The PDK used here is ASAP7 with modified .lib files: the timing, capacitance and power values were changed, while the .lef, .gds and wire RC files are unchanged. All results below are for the modified .lib, and differ from what the original PDK gives.

## config.mk

```make
export PLATFORM = asap7
export DESIGN_NAME = timer_intc
export DESIGN_NICKNAME = d
export VERILOG_FILES = /design/src/rtl/timer_intc.sv
export SDC_FILE = /design/constraint.sdc
export NUM_CORES = 1
export LEC_CHECK = 0
export BUFFER_PORTS_ARGS = -buffer_cell BUFx2_ASAP7_75t_R
export CAP_MARGIN = 20
export CORE_MARGIN = 1.5
export CORE_UTILIZATION = 58
export CORNER = TC
export DETAILED_ROUTE_END_ITERATION = 8
export GPL_TIMING_DRIVEN = 0
export HOLD_SLACK_MARGIN = 2.0
export PLACE_DENSITY = 0.86
export SLEW_MARGIN = 25
export SYNTH_ARGS = -nofsm -noshare
export SYNTH_HDL_FRONTEND = slang
export SYNTH_SLANG_ARGS = --single-unit
export TC_NLDM_LIB_FILES = /design/modified/asap7sc7p5t_AO_RVT_TT_nldm_211120.lib /design/modified/asap7sc7p5t_INVBUF_RVT_TT_nldm_220122.lib /design/modified/asap7sc7p5t_OA_RVT_TT_nldm_211120.lib /design/modified/asap7sc7p5t_SIMPLE_RVT_TT_nldm_211120.lib /design/modified/asap7sc7p5t_SEQ_RVT_TT_nldm_220123.lib
```

## constraint.sdc

```tcl
# times in ps, capacitances in fF
create_clock -name pclk -period 410 [get_ports pclk]
set_input_delay 20.5 -clock pclk [delete_from_list [all_inputs] [get_ports pclk]]
set_output_delay 20.5 -clock pclk [all_outputs]
set_load 5 [all_outputs]
```

## src/rtl/timer_intc.sv

```systemverilog
// Interrupt controller behind the timer: edge-captured pending bits, mask, fixed priority, irq/ack/EOI handshake.
// Optional macro TIMER_INTC_PSLVERR_EN enables error responses for unmapped addresses and stray EOI writes.
module timer_intc #(
    parameter int N_SRC  = 4,
    parameter int ADDR_W = 8
) (
    input  logic              pclk,
    input  logic              preset,
    input  logic              psel,
    input  logic              penable,
    input  logic              pwrite,
    input  logic [ADDR_W-1:0] paddr,
    input  logic [7:0]        pwdata,
    output logic [7:0]        prdata,
    output logic              pready,
    output logic              pslverr,
    input  logic [N_SRC-1:0]  src,
    output logic              irq,
    output logic [2:0]        irq_id,
    input  logic              irq_ack
);

    typedef enum logic [1:0] {IDLE, REQ, SVC} state_t;

    localparam logic [ADDR_W-1:0] A_IER  = ADDR_W'(0);
    localparam logic [ADDR_W-1:0] A_IPR  = ADDR_W'(1);
    localparam logic [ADDR_W-1:0] A_ISVR = ADDR_W'(2);
    localparam logic [ADDR_W-1:0] A_ICR  = ADDR_W'(3);

    state_t             state;
    logic [N_SRC-1:0]   ier;
    logic [N_SRC-1:0]   pending;
    logic [N_SRC-1:0]   src_q;
    logic               gie;
    logic               isvr_valid;
    logic [2:0]         isvr_id;

    logic               access;
    logic               wr;
    logic               sel_ier, sel_ipr, sel_isvr, sel_icr, mapped;
    logic               eoi;
    logic               err;
    logic [7:0]         rdata;
    logic [N_SRC-1:0]   rise;
    logic [N_SRC-1:0]   w1c;
    logic [N_SRC-1:0]   candidate;
    logic [N_SRC-1:0]   id_mask;
    logic [N_SRC-1:0]   ack_mask;
    logic [N_SRC-1:0]   pending_nxt;
    logic [2:0]         winner;
    logic               unused_wdata;

    // A transfer commits on the second access cycle, the one where pready is already high.
    assign access   = psel & penable;
    assign wr       = access & pready & pwrite;
    assign sel_ier  = (paddr == A_IER);
    assign sel_ipr  = (paddr == A_IPR);
    assign sel_isvr = (paddr == A_ISVR);
    assign sel_icr  = (paddr == A_ICR);
    assign mapped   = sel_ier | sel_ipr | sel_isvr | sel_icr;
    assign eoi      = wr & sel_isvr & (state == SVC);

`ifdef TIMER_INTC_PSLVERR_EN
    assign err = ~mapped | (pwrite & sel_isvr & (state != SVC));
`else
    assign err = 1'b0;
`endif

    assign unused_wdata = ^pwdata;

    assign rise        = src & ~src_q;
    assign w1c         = (wr & sel_ipr) ? pwdata[N_SRC-1:0] : '0;
    assign candidate   = gie ? (pending & ier) : '0;
    assign id_mask     = N_SRC'(1) << irq_id;
    assign ack_mask    = (state == REQ && irq_ack) ? id_mask : '0;
    // A fresh edge beats a same-cycle clear, so no event is lost.
    assign pending_nxt = (pending & ~w1c & ~ack_mask) | rise;

    // NOTE: every variable assigned in always_comb gets a default first, so no latch is inferred.
    always_comb begin
        rdata = '0;
        if (sel_ier)       rdata = 8'(ier);
        else if (sel_ipr)  rdata = 8'(pending);
        else if (sel_isvr) rdata = {isvr_valid, 4'b0, isvr_id};
        else if (sel_icr)  rdata = {7'b0, gie};
    end

    // Scan downward so the lowest-numbered candidate is the one left standing.
    always_comb begin
        winner = '0;
        for (int i = N_SRC - 1; i >= 0; i--) begin
            if (candidate[i]) winner = 3'(i);
        end
    end

    // NOTE: sequential state uses non-blocking assignments so all registers update from pre-edge values.
    always_ff @(posedge pclk or posedge preset) begin
        if (preset) begin
            state      <= IDLE;
            ier        <= '0;
            pending    <= '0;
            src_q      <= '0;
            gie        <= 1'b0;
            isvr_valid <= 1'b0;
            isvr_id    <= '0;
            irq        <= 1'b0;
            irq_id     <= '0;
            prdata     <= '0;
            pready     <= 1'b0;
            pslverr    <= 1'b0;
        end else begin
            src_q   <= src;
            pending <= pending_nxt;
            if (wr & sel_ier) ier <= pwdata[N_SRC-1:0];
            if (wr & sel_icr) gie <= pwdata[0];

            if (access && !pready) begin
                pready  <= 1'b1;
                prdata  <= rdata;
                pslverr <= err;
            end else begin
                pready  <= 1'b0;
                pslverr <= 1'b0;
            end

            case (state)
                IDLE: begin
                    if (|candidate) begin
                        state  <= REQ;
                        irq    <= 1'b1;
                        irq_id <= winner;
                    end
                end
                REQ: begin
                    if (irq_ack) begin
                        state      <= SVC;
                        irq        <= 1'b0;
                        isvr_valid <= 1'b1;
                        isvr_id    <= irq_id;
                    end else if (!(|(candidate & id_mask))) begin
                        state <= IDLE;
                        irq   <= 1'b0;
                    end
                end
                SVC: begin
                    if (eoi) begin
                        state      <= IDLE;
                        isvr_valid <= 1'b0;
                        isvr_id    <= '0;
                    end
                end
                default: state <= IDLE;
            endcase
        end
    end

endmodule

```

## asap7_excerpts/config.mk

```make
# From asap7/config.mk (excerpt)
# The design's config.mk overrides what is set with ?=.
export DONT_USE_CELLS          = *x1p*_ASAP7* *xp*_ASAP7*
export DONT_USE_CELLS          += SDF* ICG*
export PLACE_DENSITY ?= 0.60
export MIN_ROUTING_LAYER       ?= M2
export MIN_CLK_ROUTING_LAYER   ?= M4
export MAX_ROUTING_LAYER       ?= M7
```

## asap7_excerpts/tech.lef

```lef
# From asap7/lef/asap7_tech_1x_201209.lef (excerpt)
LAYER M1
  TYPE ROUTING ;
  DIRECTION VERTICAL ;
  PITCH 0.036 ;
  WIDTH 0.018 ;
END M1
LAYER M2
  TYPE ROUTING ;
  DIRECTION HORIZONTAL ;
  WIDTH 0.018 ;
  PITCH 0.045 0.036 ;
END M2
LAYER M3
  TYPE ROUTING ;
  DIRECTION VERTICAL ;
  PITCH 0.036 ;
  WIDTH 0.018 ;
END M3
LAYER M4
  TYPE ROUTING ;
  DIRECTION HORIZONTAL ;
  PITCH 0.048 ;
  WIDTH 0.024 ;
END M4
LAYER M5
  TYPE ROUTING ;
  DIRECTION VERTICAL ;
  PITCH 0.048 ;
  WIDTH 0.024 ;
END M5
LAYER M6
  TYPE ROUTING ;
  DIRECTION HORIZONTAL ;
  PITCH 0.064 ;
  WIDTH 0.032 ;
END M6
LAYER M7
  TYPE ROUTING ;
  DIRECTION VERTICAL ;
  PITCH 0.064 ;
  WIDTH 0.032 ;
  TYPE ROUTING ;
  DIRECTION VERTICAL ;
END M7
# From asap7/lef/asap7sc7p5t_28_R_1x_220121a.lef (excerpt)
SITE asap7sc7p5t
  CLASS CORE ;
  SIZE 0.054 BY 0.270 ;
END asap7sc7p5t
```

## asap7_excerpts/setRC.tcl

```tcl
# From asap7/setRC.tcl (excerpt)
# Resistance in kohm and capacitance in fF, per um of wire. Final timing uses extracted values instead.
set_layer_rc -layer M2 -resistance 4.62311E-02 -capacitance 1.84542E-01
set_layer_rc -layer M3 -resistance 3.63251E-02 -capacitance 1.53955E-01
set_layer_rc -layer M4 -resistance 2.03083E-02 -capacitance 1.89434E-01
set_layer_rc -layer M5 -resistance 1.93005E-02 -capacitance 1.71593E-01
set_layer_rc -layer M6 -resistance 1.18619E-02 -capacitance 1.76146E-01
set_layer_rc -layer M7 -resistance 1.25311E-02 -capacitance 1.47030E-01
set_wire_rc -signal -resistance 3.23151E-02 -capacitance 1.73323E-01
set_wire_rc -clock -resistance 5.13971E-02 -capacitance 1.44549E-01
```

## asap7_excerpts/modified/cells.lib

```liberty
/* Modified .lib (not the original ASAP7 values) */
/* Excerpt of the modified library that the flow read. It holds, for a selection of cell families,
   the type with the most total area after synthesis (run 1). It also covers part of the worst setup
   path after synthesis (run 1). Delay tables are given for some arcs of that path, cut to the rows
   and columns near its slews and loads. Of an arc's conditions, only those that set its delay on
   the path are kept. Further tables are examples, with their first few index points only. All files
   have the units and conditions of the first. Everything else is left out. */
/* /design/modified/asap7sc7p5t_AO_RVT_TT_nldm_211120.lib (modified) */
library (asap7sc7p5t_AO_RVT_TT_nldm_211120) {
  delay_model : table_lookup;
  capacitive_load_unit (1,ff);
  leakage_power_unit : "1pW";
  time_unit : "1ps";
  voltage_unit : "1V";
  nom_voltage : 0.7;
  lu_table_template (delay_template_7x7_x1) {
    variable_1 : input_net_transition;
    variable_2 : total_output_net_capacitance;
  }
  power_lut_template (power_template_7x7_x1) {
    variable_1 : input_transition_time;
    variable_2 : total_output_net_capacitance;
  }
  cell (AO21x1_ASAP7_75t_R) {
    area : 0.08748;
    leakage_power () {
      value : 178.36;
    }
    pin (Y) {
      direction : output;
      function : "(A1 * A2) + (B)";
      internal_power () {
        related_pin : "B";
        when : "(!A1 * !A2)";
        rise_power (power_template_7x7_x1) {
          index_1 ("5, 10");
          index_2 ("0.72, 1.44");
          values ( \
            "0.0808576, 0.0841008", \
            "0.0775296, 0.0805896" \
          );
        }
      }
    }
    pin (A1) {
      direction : input;
      capacitance : 0.633868;
    }
    pin (A2) {
      direction : input;
      capacitance : 0.649823;
    }
    pin (B) {
      direction : input;
      capacitance : 0.65064;
    }
  }
  cell (AO32x1_ASAP7_75t_R) {
    area : 0.11664;
    pin (Y) {
      direction : output;
      function : "(A1 * A2 * A3) + (B1 * B2)";
      timing () {
        related_pin : "A3";
        timing_sense : positive_unate;
        timing_type : combinational;
        when : "(A1 * A2 * B1 * !B2)";
        cell_fall (delay_template_7x7_x1) {
          index_1 ("5, 10, 20");
          index_2 ("0.72, 1.44");
          values ( \
            "21.7887, 24.3078", \
            "22.8156, 25.3256", \
            "24.7617, 27.278" \
          );
        }
      }
    }
    pin (A1) {
      direction : input;
      capacitance : 0.572735;
    }
    pin (A2) {
      direction : input;
      capacitance : 0.475234;
    }
    pin (A3) {
      direction : input;
      capacitance : 0.530473;
    }
    pin (B1) {
      direction : input;
      capacitance : 0.505078;
    }
    pin (B2) {
      direction : input;
      capacitance : 0.457292;
    }
  }
}
/* /design/modified/asap7sc7p5t_INVBUF_RVT_TT_nldm_220122.lib (modified) */
library (asap7sc7p5t_INVBUF_RVT_TT_nldm_211120) {
  lu_table_template (delay_template_7x7_x1) {
    variable_1 : input_net_transition;
    variable_2 : total_output_net_capacitance;
  }
  power_lut_template (power_template_7x7_x1) {
    variable_1 : input_transition_time;
    variable_2 : total_output_net_capacitance;
  }
  cell (BUFx2_ASAP7_75t_R) {
    area : 0.0729;
    leakage_power () {
      value : 332.879;
    }
    pin (Y) {
      direction : output;
      function : "A";
    }
    pin (A) {
      direction : input;
      capacitance : 0.587707;
    }
  }
  cell (BUFx3_ASAP7_75t_R) {
    area : 0.08748;
    pin (Y) {
      direction : output;
      function : "A";
      timing () {
        related_pin : "A";
        timing_sense : positive_unate;
        timing_type : combinational;
        cell_fall (delay_template_7x7_x1) {
          index_1 ("10, 20");
          index_2 ("2.88, 5.76, 11.52, 23.04");
          values ( \
            "16.0418, 18.9724, 24.177, 34.081", \
            "18.9044, 21.8188, 26.8914, 36.7862" \
          );
        }
      }
    }
    pin (A) {
      direction : input;
      capacitance : 0.692549;
    }
  }
  cell (INVx1_ASAP7_75t_R) {
    area : 0.04374;
    leakage_power () {
      value : 61.9021;
    }
    pin (Y) {
      direction : output;
      function : "!A";
      timing () {
        related_pin : "A";
        timing_sense : negative_unate;
        timing_type : combinational;
        cell_rise (delay_template_7x7_x1) {
          index_1 ("5, 10, 20");
          index_2 ("0.72, 1.44");
          values ( \
            "5.80201, 8.26665", \
            "7.30746, 9.75736", \
            "9.73829, 12.8256" \
          );
        }
      }
      internal_power () {
        related_pin : "A";
        rise_power (power_template_7x7_x1) {
          index_1 ("5, 10, 20");
          index_2 ("0.72, 1.44");
          values ( \
            "0.137381, 0.140975", \
            "0.131348, 0.134739", \
            "0.129232, 0.131376" \
          );
        }
      }
    }
    pin (A) {
      direction : input;
      capacitance : 0.8617;
    }
  }
}
/* /design/modified/asap7sc7p5t_OA_RVT_TT_nldm_211120.lib (modified) */
library (asap7sc7p5t_OA_RVT_TT_nldm_211120) {
  lu_table_template (delay_template_7x7_x1) {
    variable_1 : input_net_transition;
    variable_2 : total_output_net_capacitance;
  }
  cell (OAI21x1_ASAP7_75t_R) {
    area : 0.11664;
    leakage_power () {
      value : 260.558;
    }
    pin (Y) {
      direction : output;
      function : "(!A1 * !A2) + (!B)";
      timing () {
        related_pin : "A1";
        timing_sense : negative_unate;
        timing_type : combinational;
        cell_rise (delay_template_7x7_x1) {
          index_1 ("5, 10");
          index_2 ("0.72, 1.44");
          values ( \
            "5.7857, 7.38158", \
            "6.63522, 8.24712" \
          );
        }
      }
    }
    pin (A1) {
      direction : input;
      capacitance : 1.63523;
    }
    pin (A2) {
      direction : input;
      capacitance : 1.40017;
    }
    pin (B) {
      direction : input;
      capacitance : 1.83851;
    }
  }
}
/* /design/modified/asap7sc7p5t_SIMPLE_RVT_TT_nldm_211120.lib (modified) */
library (asap7sc7p5t_SIMPLE_RVT_TT_nldm_211120) {
  lu_table_template (delay_template_7x7_x1) {
    variable_1 : input_net_transition;
    variable_2 : total_output_net_capacitance;
  }
  cell (AND3x1_ASAP7_75t_R) {
    area : 0.08748;
    leakage_power () {
      value : 153.155;
    }
    pin (Y) {
      direction : output;
      function : "(A * B * C)";
      timing () {
        related_pin : "A";
        timing_sense : positive_unate;
        timing_type : combinational;
        cell_rise (delay_template_7x7_x1) {
          index_1 ("5, 10, 20");
          index_2 ("0.72, 1.44, 2.88");
          values ( \
            "12.9229, 15.1545, 18.971", \
            "13.6874, 15.9469, 19.7196", \
            "15.3784, 17.573, 21.3828" \
          );
        }
      }
    }
    pin (A) {
      direction : input;
      capacitance : 0.748989;
    }
    pin (B) {
      direction : input;
      capacitance : 0.702329;
    }
    pin (C) {
      direction : input;
      capacitance : 0.701408;
    }
  }
  cell (NAND2x1_ASAP7_75t_R) {
    area : 0.08748;
    leakage_power () {
      value : 161.487;
    }
    pin (Y) {
      direction : output;
      function : "(!A) + (!B)";
      timing () {
        related_pin : "A";
        timing_sense : negative_unate;
        timing_type : combinational;
        cell_rise (delay_template_7x7_x1) {
          index_1 ("5, 10");
          index_2 ("0.72, 1.44, 2.88");
          values ( \
            "5.18855, 6.67065, 9.5614", \
            "6.04625, 7.577, 10.4581" \
          );
        }
      }
    }
    pin (A) {
      direction : input;
      capacitance : 1.00008;
    }
    pin (B) {
      direction : input;
      capacitance : 1.00023;
    }
  }
  cell (NOR2x1_ASAP7_75t_R) {
    area : 0.08748;
    leakage_power () {
      value : 100.937;
    }
    pin (Y) {
      direction : output;
      function : "(!A * !B)";
      timing () {
        related_pin : "A";
        timing_sense : negative_unate;
        timing_type : combinational;
        cell_rise (delay_template_7x7_x1) {
          index_1 ("5, 10, 20");
          index_2 ("0.72, 1.44");
          values ( \
            "6.64724, 8.65669", \
            "7.72415, 9.74946", \
            "9.43397, 11.6876" \
          );
        }
      }
    }
    pin (A) {
      direction : input;
      capacitance : 1.15156;
    }
    pin (B) {
      direction : input;
      capacitance : 1.16976;
    }
  }
  cell (OR3x1_ASAP7_75t_R) {
    area : 0.08748;
    leakage_power () {
      value : 233.136;
    }
    pin (Y) {
      direction : output;
      function : "(A) + (B) + (C)";
      timing () {
        related_pin : "B";
        timing_sense : positive_unate;
        timing_type : combinational;
        cell_fall (delay_template_7x7_x1) {
          index_1 ("10, 20");
          index_2 ("0.72, 1.44");
          values ( \
            "27.7135, 31.1915", \
            "30.0371, 33.5166" \
          );
        }
      }
    }
    pin (A) {
      direction : input;
      capacitance : 0.834028;
    }
    pin (B) {
      direction : input;
      capacitance : 0.779817;
    }
    pin (C) {
      direction : input;
      capacitance : 0.780221;
    }
  }
  cell (OR4x2_ASAP7_75t_R) {
    area : 0.11664;
    pin (Y) {
      direction : output;
      function : "(A) + (B) + (C) + (D)";
      timing () {
        related_pin : "D";
        timing_sense : positive_unate;
        timing_type : combinational;
        cell_fall (delay_template_7x7_x1) {
          index_1 ("5, 10");
          index_2 ("1.44, 2.88, 5.76, 11.52");
          values ( \
            "44.0667, 48.6359, 55.8176, 67.4373", \
            "45.09, 49.6655, 56.8529, 68.4778" \
          );
        }
      }
    }
    pin (A) {
      direction : input;
      capacitance : 0.837895;
    }
    pin (B) {
      direction : input;
      capacitance : 0.777724;
    }
    pin (C) {
      direction : input;
      capacitance : 0.773137;
    }
    pin (D) {
      direction : input;
      capacitance : 0.797691;
    }
  }
  cell (OR5x1_ASAP7_75t_R) {
    area : 0.11664;
    pin (Y) {
      direction : output;
      function : "(A) + (B) + (C) + (D) + (E)";
      timing () {
        related_pin : "E";
        timing_sense : positive_unate;
        timing_type : combinational;
        cell_fall (delay_template_7x7_x1) {
          index_1 ("20, 40");
          index_2 ("0.72, 1.44");
          values ( \
            "46.9624, 51.3527", \
            "50.096, 54.4996" \
          );
        }
      }
    }
    pin (A) {
      direction : input;
      capacitance : 0.728492;
    }
    pin (B) {
      direction : input;
      capacitance : 0.66223;
    }
    pin (C) {
      direction : input;
      capacitance : 0.659888;
    }
    pin (D) {
      direction : input;
      capacitance : 0.660777;
    }
    pin (E) {
      direction : input;
      capacitance : 0.713381;
    }
  }
  cell (TIEHIx1_ASAP7_75t_R) {
    area : 0.04374;
    leakage_power () {
      value : 2.23592;
    }
    pin (H) {
      direction : output;
      function : "1";
    }
  }
}
/* /design/modified/asap7sc7p5t_SEQ_RVT_TT_nldm_220123.lib (modified) */
library (asap7sc7p5t_SEQ_RVT_TT_nldm_220123) {
  lu_table_template (delay_template_7x7) {
    variable_1 : input_net_transition;
    variable_2 : total_output_net_capacitance;
  }
  power_lut_template (passive_power_template_7x1) {
    variable_1 : input_transition_time;
  }
  cell (DFFASRHQNx1_ASAP7_75t_R) {
    area : 0.37908;
    leakage_power () {
      value : 594.423;
    }
    pin (QN) {
      direction : output;
      function : "IQN";
      timing () {
        related_pin : "CLK";
        timing_sense : non_unate;
        timing_type : rising_edge;
        cell_rise (delay_template_7x7) {
          index_1 ("5, 10, 20");
          index_2 ("0.72, 1.44");
          values ( \
            "36.4131, 40.0955", \
            "37.6376, 41.3189", \
            "40.0199, 43.7135" \
          );
        }
      }
    }
    pin (CLK) {
      direction : input;
      capacitance : 0.601769;
      internal_power () {
        when : "(!D * !RESETN * !SETN * !QN)";
        rise_power (passive_power_template_7x1) {
          index_1 ("5, 10, 20");
          values ( \
            "0.253663, 0.250903, 0.246267" \
          );
        }
      }
    }
    pin (D) {
      direction : input;
      capacitance : 0.730183;
    }
    pin (RESETN) {
      direction : input;
      capacitance : 0.961727;
    }
    pin (SETN) {
      direction : input;
      capacitance : 1.40329;
    }
    ff (IQN,IQNN) {
      clear : "!SETN";
      clocked_on : "CLK";
      next_state : "!D";
      preset : "!RESETN";
    }
  }
}
```

The following results are with the modified .lib, not the original.
Use of the excerpt's cells after synthesis (run 1) --
Cells by type:
- DFFASRHQNx1 | count 27, area of all instances 10.235 um2
- INVx1 | count 28, area of all instances 1.225 um2
- AO21x1 | count 12, area of all instances 1.050 um2
- OR3x1 | count 10, area of all instances 0.875 um2
- BUFx2 | count 10, area of all instances 0.729 um2
- NAND2x1 | count 8, area of all instances 0.700 um2
- NOR2x1 | count 8, area of all instances 0.700 um2
- OAI21x1 | count 6, area of all instances 0.700 um2
- AND3x1 | count 6, area of all instances 0.525 um2
- OR5x1 | count 4, area of all instances 0.467 um2
- AO32x1 | count 3, area of all instances 0.350 um2
- OR4x2 | count 1, area of all instances 0.117 um2
- BUFx3 | count 1, area of all instances 0.087 um2
- TIEHIx1 | count 1, area of all instances 0.044 um2
- types not in the excerpt (14) | count 42, area of all instances 4.636 um2
- all cells | count 167, area of all instances 22.439 um2

Worst setup path after synthesis (run 1), arc by arc --
OpenSTA, ideal clock, no wires.
Launch: path kind input port to flip-flop, input arrival 20.5 ps
Arc by arc:
- OR4x2 | arc D to Y, edges fall to fall, slew at the input 0.0 ps, load 4.69 fF, cell delay 52.1 ps, output arrival 72.6 ps
- OR5x1 | arc E to Y, edges fall to fall, slew at the input 28.1 ps, load 0.69 fF, cell delay 48.1 ps, output arrival 120.7 ps
- BUFx3 | arc A to Y, edges fall to fall, slew at the input 15.5 ps, load 6.29 fF, cell delay 21.0 ps, output arrival 141.7 ps
- OR3x1 | arc B to Y, edges fall to fall, slew at the input 14.6 ps, load 0.53 fF, cell delay 27.8 ps, output arrival 169.5 ps
- AO32x1 | arc A3 to Y, edges fall to fall, slew at the input 10.4 ps, load 0.73 fF, cell delay 22.9 ps, output arrival 192.4 ps
At the end point: arrival 192.4 ps, required time 404.0 ps, slack 211.6 ps

The following results are with the modified .lib, not the original.
==> flow_summary.yaml, run 1 <==
timing:
  tightest_slew_ps: 85.4
  final.period_utilization: 0.522
  relative_slew_margins: 0.733
  final-hold-violation-count: 0
  hold_slack_ps: 2.30
  rsz0062_at_grt: "false"
  fin_setup_tns_ps: 0
  timing.clock.skew_ps: 5.31
  final-max-slew-violation-count: 0
  max_freq_mhz: 4670
  setup_viol: 0
  crit_path_time_final_ps: 214
grt:
  first_global_vias: 1679
  gr-usage-all-layers: 0.0696
  global_route_congestion_overflow_total: 0
  wire_length_of_the_first_global_routing_pass_um: 779
  grt_start_max_net_pins: 28
place:
  numPlacedInstances: 269
  dp.final_hpwl_um: 360
  port_buffer_count: 28
  finalWeightedCongestion: 0.495
hold_path:
  timing.hold.worst.class: "in2reg"
synthesis:
  seq_area_frac_synth: 0.456
  netlist_top_cells_area: "DFFASRHQNx1_ASAP7_75t_R 46%, INVx1_ASAP7_75t_R 5.5%, AO21x1_ASAP7_75t_R 4.7%"
  synth_comb_area_leader: "simple AND/OR/NAND/NOR gates"
  netlist.area_leader.share: 0.456
  synth_seq_cells: 27
  synth_top_cells_by_count: "28 x INVx1_ASAP7_75t_R, 27 x DFFASRHQNx1_ASAP7_75t_R, 12 x AO21x1_ASAP7_75t_R"
  mappedNetlistArea_um2: 22.4
  avgSynthCellArea_um2: 0.134
  postSynthCellCount: 167
  yosys.area_share.simple: 0.245
  synth_cell_types: 28
  netlist.top_cell.by_area: "DFFASRHQNx1_ASAP7_75t_R"
  synth.most_common_cell: "INVx1_ASAP7_75t_R"
  synthXorXnorAreaFrac: 0
  synth-compound-area-share: 0.204
  synthArstFlopShare: 1.00
  post_synth_fa_ha_maj_area_fraction: 0
  synthFlopType: "DFFASRHQNx1_ASAP7_75t_R"
  synth-warning-count: 1
final_layout:
  antenna_cells: 0
  filler_cell_count: 174
  area.growth.synth_to_final_pct: 29.6
  instances_no_fill: 294
  finish.utilization: 0.795
  drive_above_1_share: 0.368
  finish.net_count: 277
drt:
  routed_wire_length_per_instance_um: 1.59
  vias_per_cell: 6.11
  drtPass1Iterations: 3
  postRouteWirelength_um: 468
  drt_drc_violations_left: 0
  final_antenna_net_count: 0
  vias: 1796
  drt_iter0_markers: 34
power:
  worst_ir_drop_vdd_v: 0.00260
  powerDensity_mw_per_mm2: 7930
  total_leakage_power_nw: 42.8
  total_power_w: 0.000231
setup_path:
  cp-end-kind: "flop"
  timing.reg2reg.setup_slack_ps: 196
  timing.setup.critical_path_class: "reg2reg"
  crit_chain: "INVx1, OR5x1, OR5x1, AO21x1"
  critPathMaxFanout: 6
  crit_buf_inv: 1
  critical_path_arrival_ps: 256
  critPathSlowestCell: "DFFASRHQNx1_ASAP7_75t_R"
  critical-path-top-cell-by-count: "OR5x1_ASAP7_75t_R"
  worstSetupStartpointType: "flop"
  worst_ep_required_time_ps: 452
  max_stage_delay_ps: 63
  crit_family: "simple AND/OR/NAND/NOR gates"
die:
  io-pin-count: 40
  std_cell_rows: 22
  area_of_the_die_um2: 85.0
  placeableCoreArea_um2: 36.6
  die_h_um: 9.22
  floorplan.initialDensity: 0.614
  fp.dieW_um: 9.22
clocking:
  clk_pin_slew_worst_paths_ps: 42
  postCtsSetupRepairBufs: 0
  buffer_type_at_the_clock_tree_root: "BUFx2_ASAP7_75t_R"
  worstSkewPairLatency_ps: 44
  cts_made_buffers: 3
  clock_tree_buffer_depth: 2
  cts_tree: "done"
  cts_max_level: 1
  clock_sinks: 27
run_status:
  status: "complete, no violations"
flow_run:
  max_cap_violations: 0
[metrics by stage]
stage / cell area, um^2 / setup slack [ps]
final: 29.1 / 196
after global routing: 29.1 / 190
after CTS: 28.7 / 197
after detailed placement: 27.1 / 191
after global placement: 27.1 / 192
after floorplan: 23.8 / 212
[path summary, 6_finish.rpt]
path / start / to / cells after the start
setup / recovery: state[0] / isvr_id[1] / 4
hold / removal: irq_ack / state[0] / 3
setup reg to reg: state[0] / isvr_id[1] / 4
hold reg to reg: prdata[3] / prdata[3] / 1
max in group asynchronous: preset / src_q[1] / 5
min in group asynchronous: preset / state[0] / 3
[per-layer routing]
metal	global-route usage	vias up	wire length, um
M1	-	695	-
M2	0.144	958	156
M3	0.139	115	230
M4	0.0241	28	54
M5	0.0338	0	26
M6	0	0	0
M7	0	-	0
[power breakdown]
part,switching (W),leakage (nW),total [W],internal (W)
logic,0.0000569,32.3,0.000100,0.0000436
clock network,0.0000273,0.791,0.0000416,0.0000143
registers,0.0000150,9.79,0.0000885,0.0000734
[what timing repair did]
action                    CTS  global route
hold buffers               18             1
resized for setup           0             0
hold endpoints to repair   12             9
[tightest hold or removal path: cells and delay by family]
family	cells	cell delay (ps)
and+or+nand+nor	1	20
AOI/OAI and AO/OA	1	6
buffers and inverters	1	16
[registers in the layout, indices dropped and copies added, names as in the netlist]
name,cells
pending,4
isvr_valid,1
ier,4
gie,1
pready,1
isvr_id,2
src_q,4
irq_id,2
irq,1
prdata,5
state,2
[area by class of cell]
type,instances,area (um^2),share of cell area
sequential,27,10.2,0.352
multi-input combinational,99,10.1,0.347
timing repair buffer,49,3.72,0.128
tie,32,1.40,0.0481
tap,44,1.28,0.0441
inverter,28,1.22,0.0421
buffer,11,0.816,0.0281
clock buffer,4,0.321,0.0110
[cells by family (layout without fill, tap and decap cells)]
| logic type | after synthesis | count (layout) |
|---|---|---|
| AND/OR/NAND/NOR | 59 | 59 |
| AO/OA/AOI/OAI | 40 | 40 |
| buffers and inverters | 39 | 92 |
| flip-flops | 27 | 27 |
| other | 2 | 32 |
[cells in the final DEF, fill, tap and decap left out, drive strengths merged]
cell type and n:
OA22 3, NAND2 8, OA31 1, AO21 12, OR5 4, AND5 1
AND4 3, BUF 64, NOR3 1, OR3 10, OA21 5, AO211 1
OR2 9, DFFASRHQN 27, TIEHI 27, AND3 6, OR4 4, OA211 3
TIELO 5, AO22 2, AND2 5, INV 28, AO32 3, AOI21 4
NOR2 8, OAI21 6
No activity file was read; power rests on OpenSTA's default activity.
==> run 2: changes to the inputs <==
--- a/config.mk
+++ b/config.mk
@@ -8,12 +8,12 @@
 export BUFFER_PORTS_ARGS = -buffer_cell BUFx2_ASAP7_75t_R
 export CAP_MARGIN = 20
 export CORE_MARGIN = 1.5
-export CORE_UTILIZATION = 58
+export CORE_UTILIZATION = 54
 export CORNER = TC
 export DETAILED_ROUTE_END_ITERATION = 8
 export GPL_TIMING_DRIVEN = 0
 export HOLD_SLACK_MARGIN = 2.0
-export PLACE_DENSITY = 0.86
+export PLACE_DENSITY = 0.82
 export SLEW_MARGIN = 25
 export SYNTH_ARGS = -nofsm -noshare
 export SYNTH_HDL_FRONTEND = slang
==> constraint.sdc (replaced) <==
# times in ps, capacitances in fF
create_clock -name pclk -period 210 [get_ports pclk]
set_input_delay 10.5 -clock pclk [delete_from_list [all_inputs] [get_ports pclk]]
set_output_delay 10.5 -clock pclk [all_outputs]
set_load 5 [all_outputs]
The following results are with the modified .lib, not the original.
==> flow_summary.yaml, run 2 (synthesis results as in run 1) <==
run_status:
  status: "complete, no violations"
clocking:
  clk_pin_slew_worst_paths_ps: 47
  clock_sinks: 27
  buffer_type_at_the_clock_tree_root: "BUFx2_ASAP7_75t_R"
  worstSkewPairLatency_ps: 46
  clock_tree_buffer_depth: 2
  cts_made_buffers: 3
  cts_tree: "done"
  cts_max_level: 1
drt:
  postRouteWirelength_um: 477
  drt_drc_violations_left: 0
  vias: 1854
  final_antenna_net_count: 0
  vias_per_cell: 5.98
  drt_iter0_markers: 51
  drtPass1Iterations: 3
  routed_wire_length_per_instance_um: 1.54
final_layout:
  top_register: "prdata"
  drive_above_1_share: 0.402
  filler_cell_count: 218
  area.growth.synth_to_final_pct: 34.2
  mostFrequentLayoutCell: "BUFx2_ASAP7_75t_R"
  most-common-layout-cells: "73 x BUFx2_ASAP7_75t_R, 28 x INVx1_ASAP7_75t_R, 27 x DFFASRHQNx1_ASAP7_75t_R, 27 x TIEHIx1_ASAP7_75t_R, 12 x AO21x1_ASAP7_75t_R"
  largest_reg_flops: 5
  antenna_cells: 0
  instances_no_fill: 310
  finish.utilization: 0.755
  layout.cell_area.non_filler_um2: 30.1
  finish.net_count: 291
die:
  std_cell_rows: 23
  io-pin-count: 40
  placeableCoreArea_um2: 39.9
  die_h_um: 9.45
  floorplan.initialDensity: 0.562
  fp.dieW_um: 9.45
  area_of_the_die_um2: 89.2
timing:
  final-max-slew-violation-count: 0
  tightest_slew_ps: 67.5
  rsz0062_at_grt: "false"
  max_freq_mhz: 5030
  final.period_utilization: 0.948
  timing.clock.skew_ps: 7.32
  fin_setup_tns_ps: 0
  crit_path_time_final_ps: 199
  final-hold-violation-count: 0
  relative_slew_margins: 0.789
  setup_viol: 0
grt:
  gr-usage-all-layers: 0.0680
  wire_length_of_the_first_global_routing_pass_um: 798
  first_global_vias: 1782
  global_route_congestion_overflow_total: 0
  grt_start_max_net_pins: 16
place:
  place_area_um2: 27.4
  port_buffer_count: 28
  numPlacedInstances: 273
  dp.final_hpwl_um: 367
  finalWeightedCongestion: 0.503
setup_path:
  worst_ep_required_time_ps: 251
  critical_path_arrival_ps: 240
  worstSetupStartpointType: "flop"
  critPathMaxFanout: 8
  timing.setup.critical_path_class: "reg2reg"
  cp-end-kind: "flop"
power:
  worst_ir_drop_vdd_v: 0.00475
  total_power_w: 0.000455
  total_leakage_power_nw: 45.4
  powerDensity_mw_per_mm2: 15100
hold_path:
  timing.hold.worst.class: "in2reg"
flow_run:
  max_cap_violations: 0
run 2: changes by cell type in the layout (fill, tap and decap cells not counted), sizes merged:
| cell | previous run | this run |
|---|---|---|
| INV | 28 | 29 |
| BUF | 64 | 77 |
run 2: area by class of cell:
class,count,area [um^2],share of cell area
sequential,27,10.2,0.340
multi-input combinational,99,10.1,0.334
timing repair buffer,63,4.75,0.158
tie,32,1.40,0.0465
tap,46,1.34,0.0445
inverter,28,1.22,0.0407
buffer,11,0.816,0.0271
clock buffer,3,0.219,0.00726
clock inverter,1,0.0583,0.00194
run 2: routing by layer:
| layer | wire [um] | up-vias | GRT usage |
|---|---|---|---|
| M4 | 50 | 30 | 0.0193 |
| M3 | 232 | 127 | 0.139 |
| M1 | - | 723 | - |
| M7 | 0 | - | 0 |
| M6 | 0 | 2 | 0 |
| M2 | 161 | 970 | 0.148 |
| M5 | 31 | 2 | 0.0238 |
run 2: path summary, 6_finish.rpt:
check                      startpoint          to  slack (ps)  cells past startpoint
max in group asynchronous      preset      ier[3]         134                      6
setup reg to reg             state[1]  isvr_id[1]          11                      4
hold / removal                 pwrite      ier[0]           2                      4
setup / recovery             state[1]  isvr_id[1]          11                      4
min in group asynchronous      preset   prdata[1]           6                      4
hold reg to reg             prdata[3]   prdata[3]          39                      1
run 2: timing repair:
action / CTS / global route
setup buffers: 1 / 0
endpoints found under the setup margin: 3 / 0
resized for setup: 0 / 0
hold buffers: 31 / 1
endpoints found under the hold margin: 29 / 1
run 2: report_power, final:
part	total, W	leakage [nW]	switching [W]	internal (W)
Sequential	0.000169	9.79	0.0000257	0.000143
Combinational	0.000210	35.1	0.000117	0.0000926
Clock	0.0000758	0.561	0.0000565	0.0000194
run 2: through the flow:
step | hold WS, ps | worst slack (ps)
6_report | 1.91 | 11.0
5_1_grt | 2.78 | 8.14
4_1_cts | 2.81 | 12.9
3_5_place_dp | 16.6 | 0.0531
3_3_place_gp | 16.5 | 2.14
2_1_floorplan | 3.13 | 16.3
run 2: critical path: stages (launching register included):
cell,delay [ps]
DFFASRHQNx1_ASAP7_75t_R,45
BUFx2_ASAP7_75t_R,25
OR5x1_ASAP7_75t_R,47
OR5x1_ASAP7_75t_R,56
AO21x1_ASAP7_75t_R,20
==> run 3: changes to the inputs <==
--- a/config.mk
+++ b/config.mk
@@ -5,10 +5,11 @@
 export SDC_FILE = /design/constraint.sdc
 export NUM_CORES = 1
 export LEC_CHECK = 0
+export ABC_AREA = 1
 export BUFFER_PORTS_ARGS = -buffer_cell BUFx2_ASAP7_75t_R
 export CAP_MARGIN = 20
 export CORE_MARGIN = 1.5
-export CORE_UTILIZATION = 54
+export CORE_UTILIZATION = 55
 export CORNER = TC
 export DETAILED_ROUTE_END_ITERATION = 8
 export GPL_TIMING_DRIVEN = 0
The following results are with the modified .lib, not the original.
==> flow_summary.yaml, run 3 <==
run_status:
  status: "complete, no violations"
power:
  switching_share: 0.365
  worst_ir_drop_vdd_v: 0.00280
  total_power_w: 0.000268
  power_switching_w: 0.0000978
  powerDensity_mw_per_mm2: 8140
  clockPowerShare: 0.309
  comb_power_share: 0.259
  total_leakage_power_nw: 50.9
  internal_power_w: 0.000170
  seq_power_share: 0.432
timing:
  worst_slack_ps: 48.6
  setup_viol: 0
  timing.clock.skew_ps: 5.31
  crit_path_time_final_ps: 161
  max_freq_mhz: 6200
  fin_setup_tns_ps: 0
  tightest_slew_ps: 60.4
  final.period_utilization: 0.768
  final-max-slew-violation-count: 0
  rsz0062_at_grt: "false"
  relative_slew_margins: 0.811
  final-hold-violation-count: 0
setup_path:
  critPathSlowestCell: "DFFASRHQNx1_ASAP7_75t_R"
  worst_ep_required_time_ps: 200
  max_stage_delay_ps: 63
  timing.reg2reg.setup_slack_ps: 49
  worstRegToRegCells: 6
  worstSetupStartpointType: "flop"
  cp-end-kind: "output pin"
  crit_chain: "INVx2, BUFx2"
  crit-reg2reg-capture: "pending[3]"
  worstReg2RegStart: "state[1]"
  timing.setup.critical_path_class: "reg2out"
  critical_path_arrival_ps: 151
  critPathMaxFanout: 4
die:
  floorplan.initialDensity: 0.572
  placeableCoreArea_um2: 43.0
  area_of_the_die_um2: 93.9
  die_h_um: 9.69
  io-pin-count: 40
  std_cell_rows: 24
  fp.dieW_um: 9.69
clocking:
  clk_pin_slew_worst_paths_ps: 42
  buffer_type_at_the_clock_tree_root: "BUFx2_ASAP7_75t_R"
  cts_tree: "done"
  cts_made_buffers: 3
  worstSkewPairLatency_ps: 44
  cts_max_level: 1
  clock_sinks: 27
  clock_tree_buffer_depth: 2
grt:
  gr-usage-all-layers: 0.0609
  wire_length_of_the_first_global_routing_pass_um: 771
  grt_start_max_net_pins: 15
  first_global_vias: 1703
  global_route_congestion_overflow_total: 0
synthesis:
  netlist.top_cell.by_area: "DFFASRHQNx1_ASAP7_75t_R"
  netlist_top_cells_area: "DFFASRHQNx1_ASAP7_75t_R 42%, NAND2x1_ASAP7_75t_R 10%, NAND3x1_ASAP7_75t_R 7.2%"
  synth-warning-count: 1
  postSynthCellCount: 175
  synth_cell_types: 28
  seq_area_frac_synth: 0.416
  avgSynthCellArea_um2: 0.141
  synth.most_common_cell: "NAND2x1_ASAP7_75t_R"
  netlist.area_leader.share: 0.416
  synth_top_cells_by_count: "29 x NAND2x1_ASAP7_75t_R, 27 x DFFASRHQNx1_ASAP7_75t_R, 19 x INVx1_ASAP7_75t_R"
  mappedNetlistArea_um2: 24.6
  synthFlopType: "DFFASRHQNx1_ASAP7_75t_R"
  synth_seq_cells: 27
  synthArstFlopShare: 1.00
drt:
  vias_per_cell: 5.44
  final_antenna_net_count: 0
  drtPass1Iterations: 3
  drt_drc_violations_left: 0
  vias: 1778
  routed_wire_length_per_instance_um: 1.39
  drt_iter0_markers: 49
  postRouteWirelength_um: 456
final_layout:
  layout.cell_area.non_filler_um2: 32.9
  top_register: "prdata"
  mostFrequentLayoutCell: "BUFx2_ASAP7_75t_R"
  most-common-layout-cells: "76 x BUFx2_ASAP7_75t_R, 29 x NAND2x1_ASAP7_75t_R, 27 x DFFASRHQNx1_ASAP7_75t_R, 27 x TIEHIx1_ASAP7_75t_R, 19 x INVx1_ASAP7_75t_R"
  drive_above_1_share: 0.391
  area.growth.synth_to_final_pct: 33.6
  finish.net_count: 306
  antenna_cells: 0
  finish.utilization: 0.765
  largest_reg_flops: 5
hold_path:
  timing.hold.worst.class: "in2async"
place:
  port_buffer_count: 30
  finalWeightedCongestion: 0.494
  place_area_um2: 29.8
  dpl_worst_slack_ps: 58.4
  dp.final_hpwl_um: 349
flow_run:
  max_cap_violations: 0
[run 3: cell count changes after synthesis, moves of 8 or more]
cell | before | now
OR2x2_ASAP7_75t_R | 9 | 1
NAND2x1_ASAP7_75t_R | 8 | 29
OAI21x1_ASAP7_75t_R | 6 | 14
INVx1_ASAP7_75t_R | 28 | 19
NAND3x1_ASAP7_75t_R | 0 | 11
OR3x1_ASAP7_75t_R | 10 | 1
[run 3: timing repair]
action,CTS,global route
hold buffers,38,0
resized for setup,0,0
setup buffers,0,0
hold endpoints to repair,26,0
[run 3: power by group through the flow]
stage | Combinational, W | Sequential [W] | Clock, W
after floorplan | 0.0000396 | 0.000119 | 0
after CTS | 0.0000690 | 0.000116 | 0.0000831
final | 0.0000693 | 0.000116 | 0.0000827
after global placement | 0.0000552 | 0.000120 | 0
after global routing | 0.0000723 | 0.000116 | 0.0000867
after detailed placement | 0.0000574 | 0.000120 | 0
[run 3: kinds of logic (layout without fill, tap and decap cells)]
kind of cell           count (synthesis)  in the layout  synth area share
and+or+nand+nor                       79             79             0.346
buffers and inverters                 35            109            0.0900
AOI/OAI and AO/OA                     32             32             0.144
DFF                                   27             27             0.416
other                                  2             32           0.00355
[run 3: worst max-delay path by stage]
stage | from | depth (start not counted) | slack [ps] | end
4_1_cts | irq_id[1] | 2 | 49 | irq_id[1]
6_report | irq_id[1] | 2 | 49 | irq_id[1]
3_5_place_dp | gie | 4 | 58 | irq_id[1]
5_1_grt | state[1] | 6 | 45 | pending[3]
2_1_floorplan | gie | 4 | 65 | irq_id[1]
3_3_place_gp | gie | 4 | 59 | irq_id[1]
[run 3: final cells by class]
cell class	count	area (um^2)
timing repair buffer	70	5.25
clock buffer	4	0.321
inverter	25	1.24
multi-input combinational	111	12.1
buffer	10	0.977
sequential	27	10.2
tie	32	1.40
tap	48	1.40
fill	244	10.1
[run 3: per-layer routing]
layer	wire [um]	vias to the layer above	GRT usage	share of wire
M3	221	85	0.123	0.48
M2	168	942	0.127	0.37
M6	0	0	0	0
M4	40	23	0.0201	0.088
M5	26	0	0.0265	0.057
M1	-	728	-	-
M7	0	-	0	0
[run 3: worst max-delay path: cells and delay by family (launching register included)]
kind | cells | cell delay [ps]
buffers and inverters | 2 | 44
DFF | 1 | 63
[run 3: metrics by stage]
stage / instances / hold slack [ps]
2_1_floorplan: 205 / 3.13
4_1_cts: 327 / 2.59
3_3_place_gp: 283 / 16.8
6_report: 327 / 2.91
3_5_place_dp: 285 / 16.9
5_1_grt: 327 / 2.96
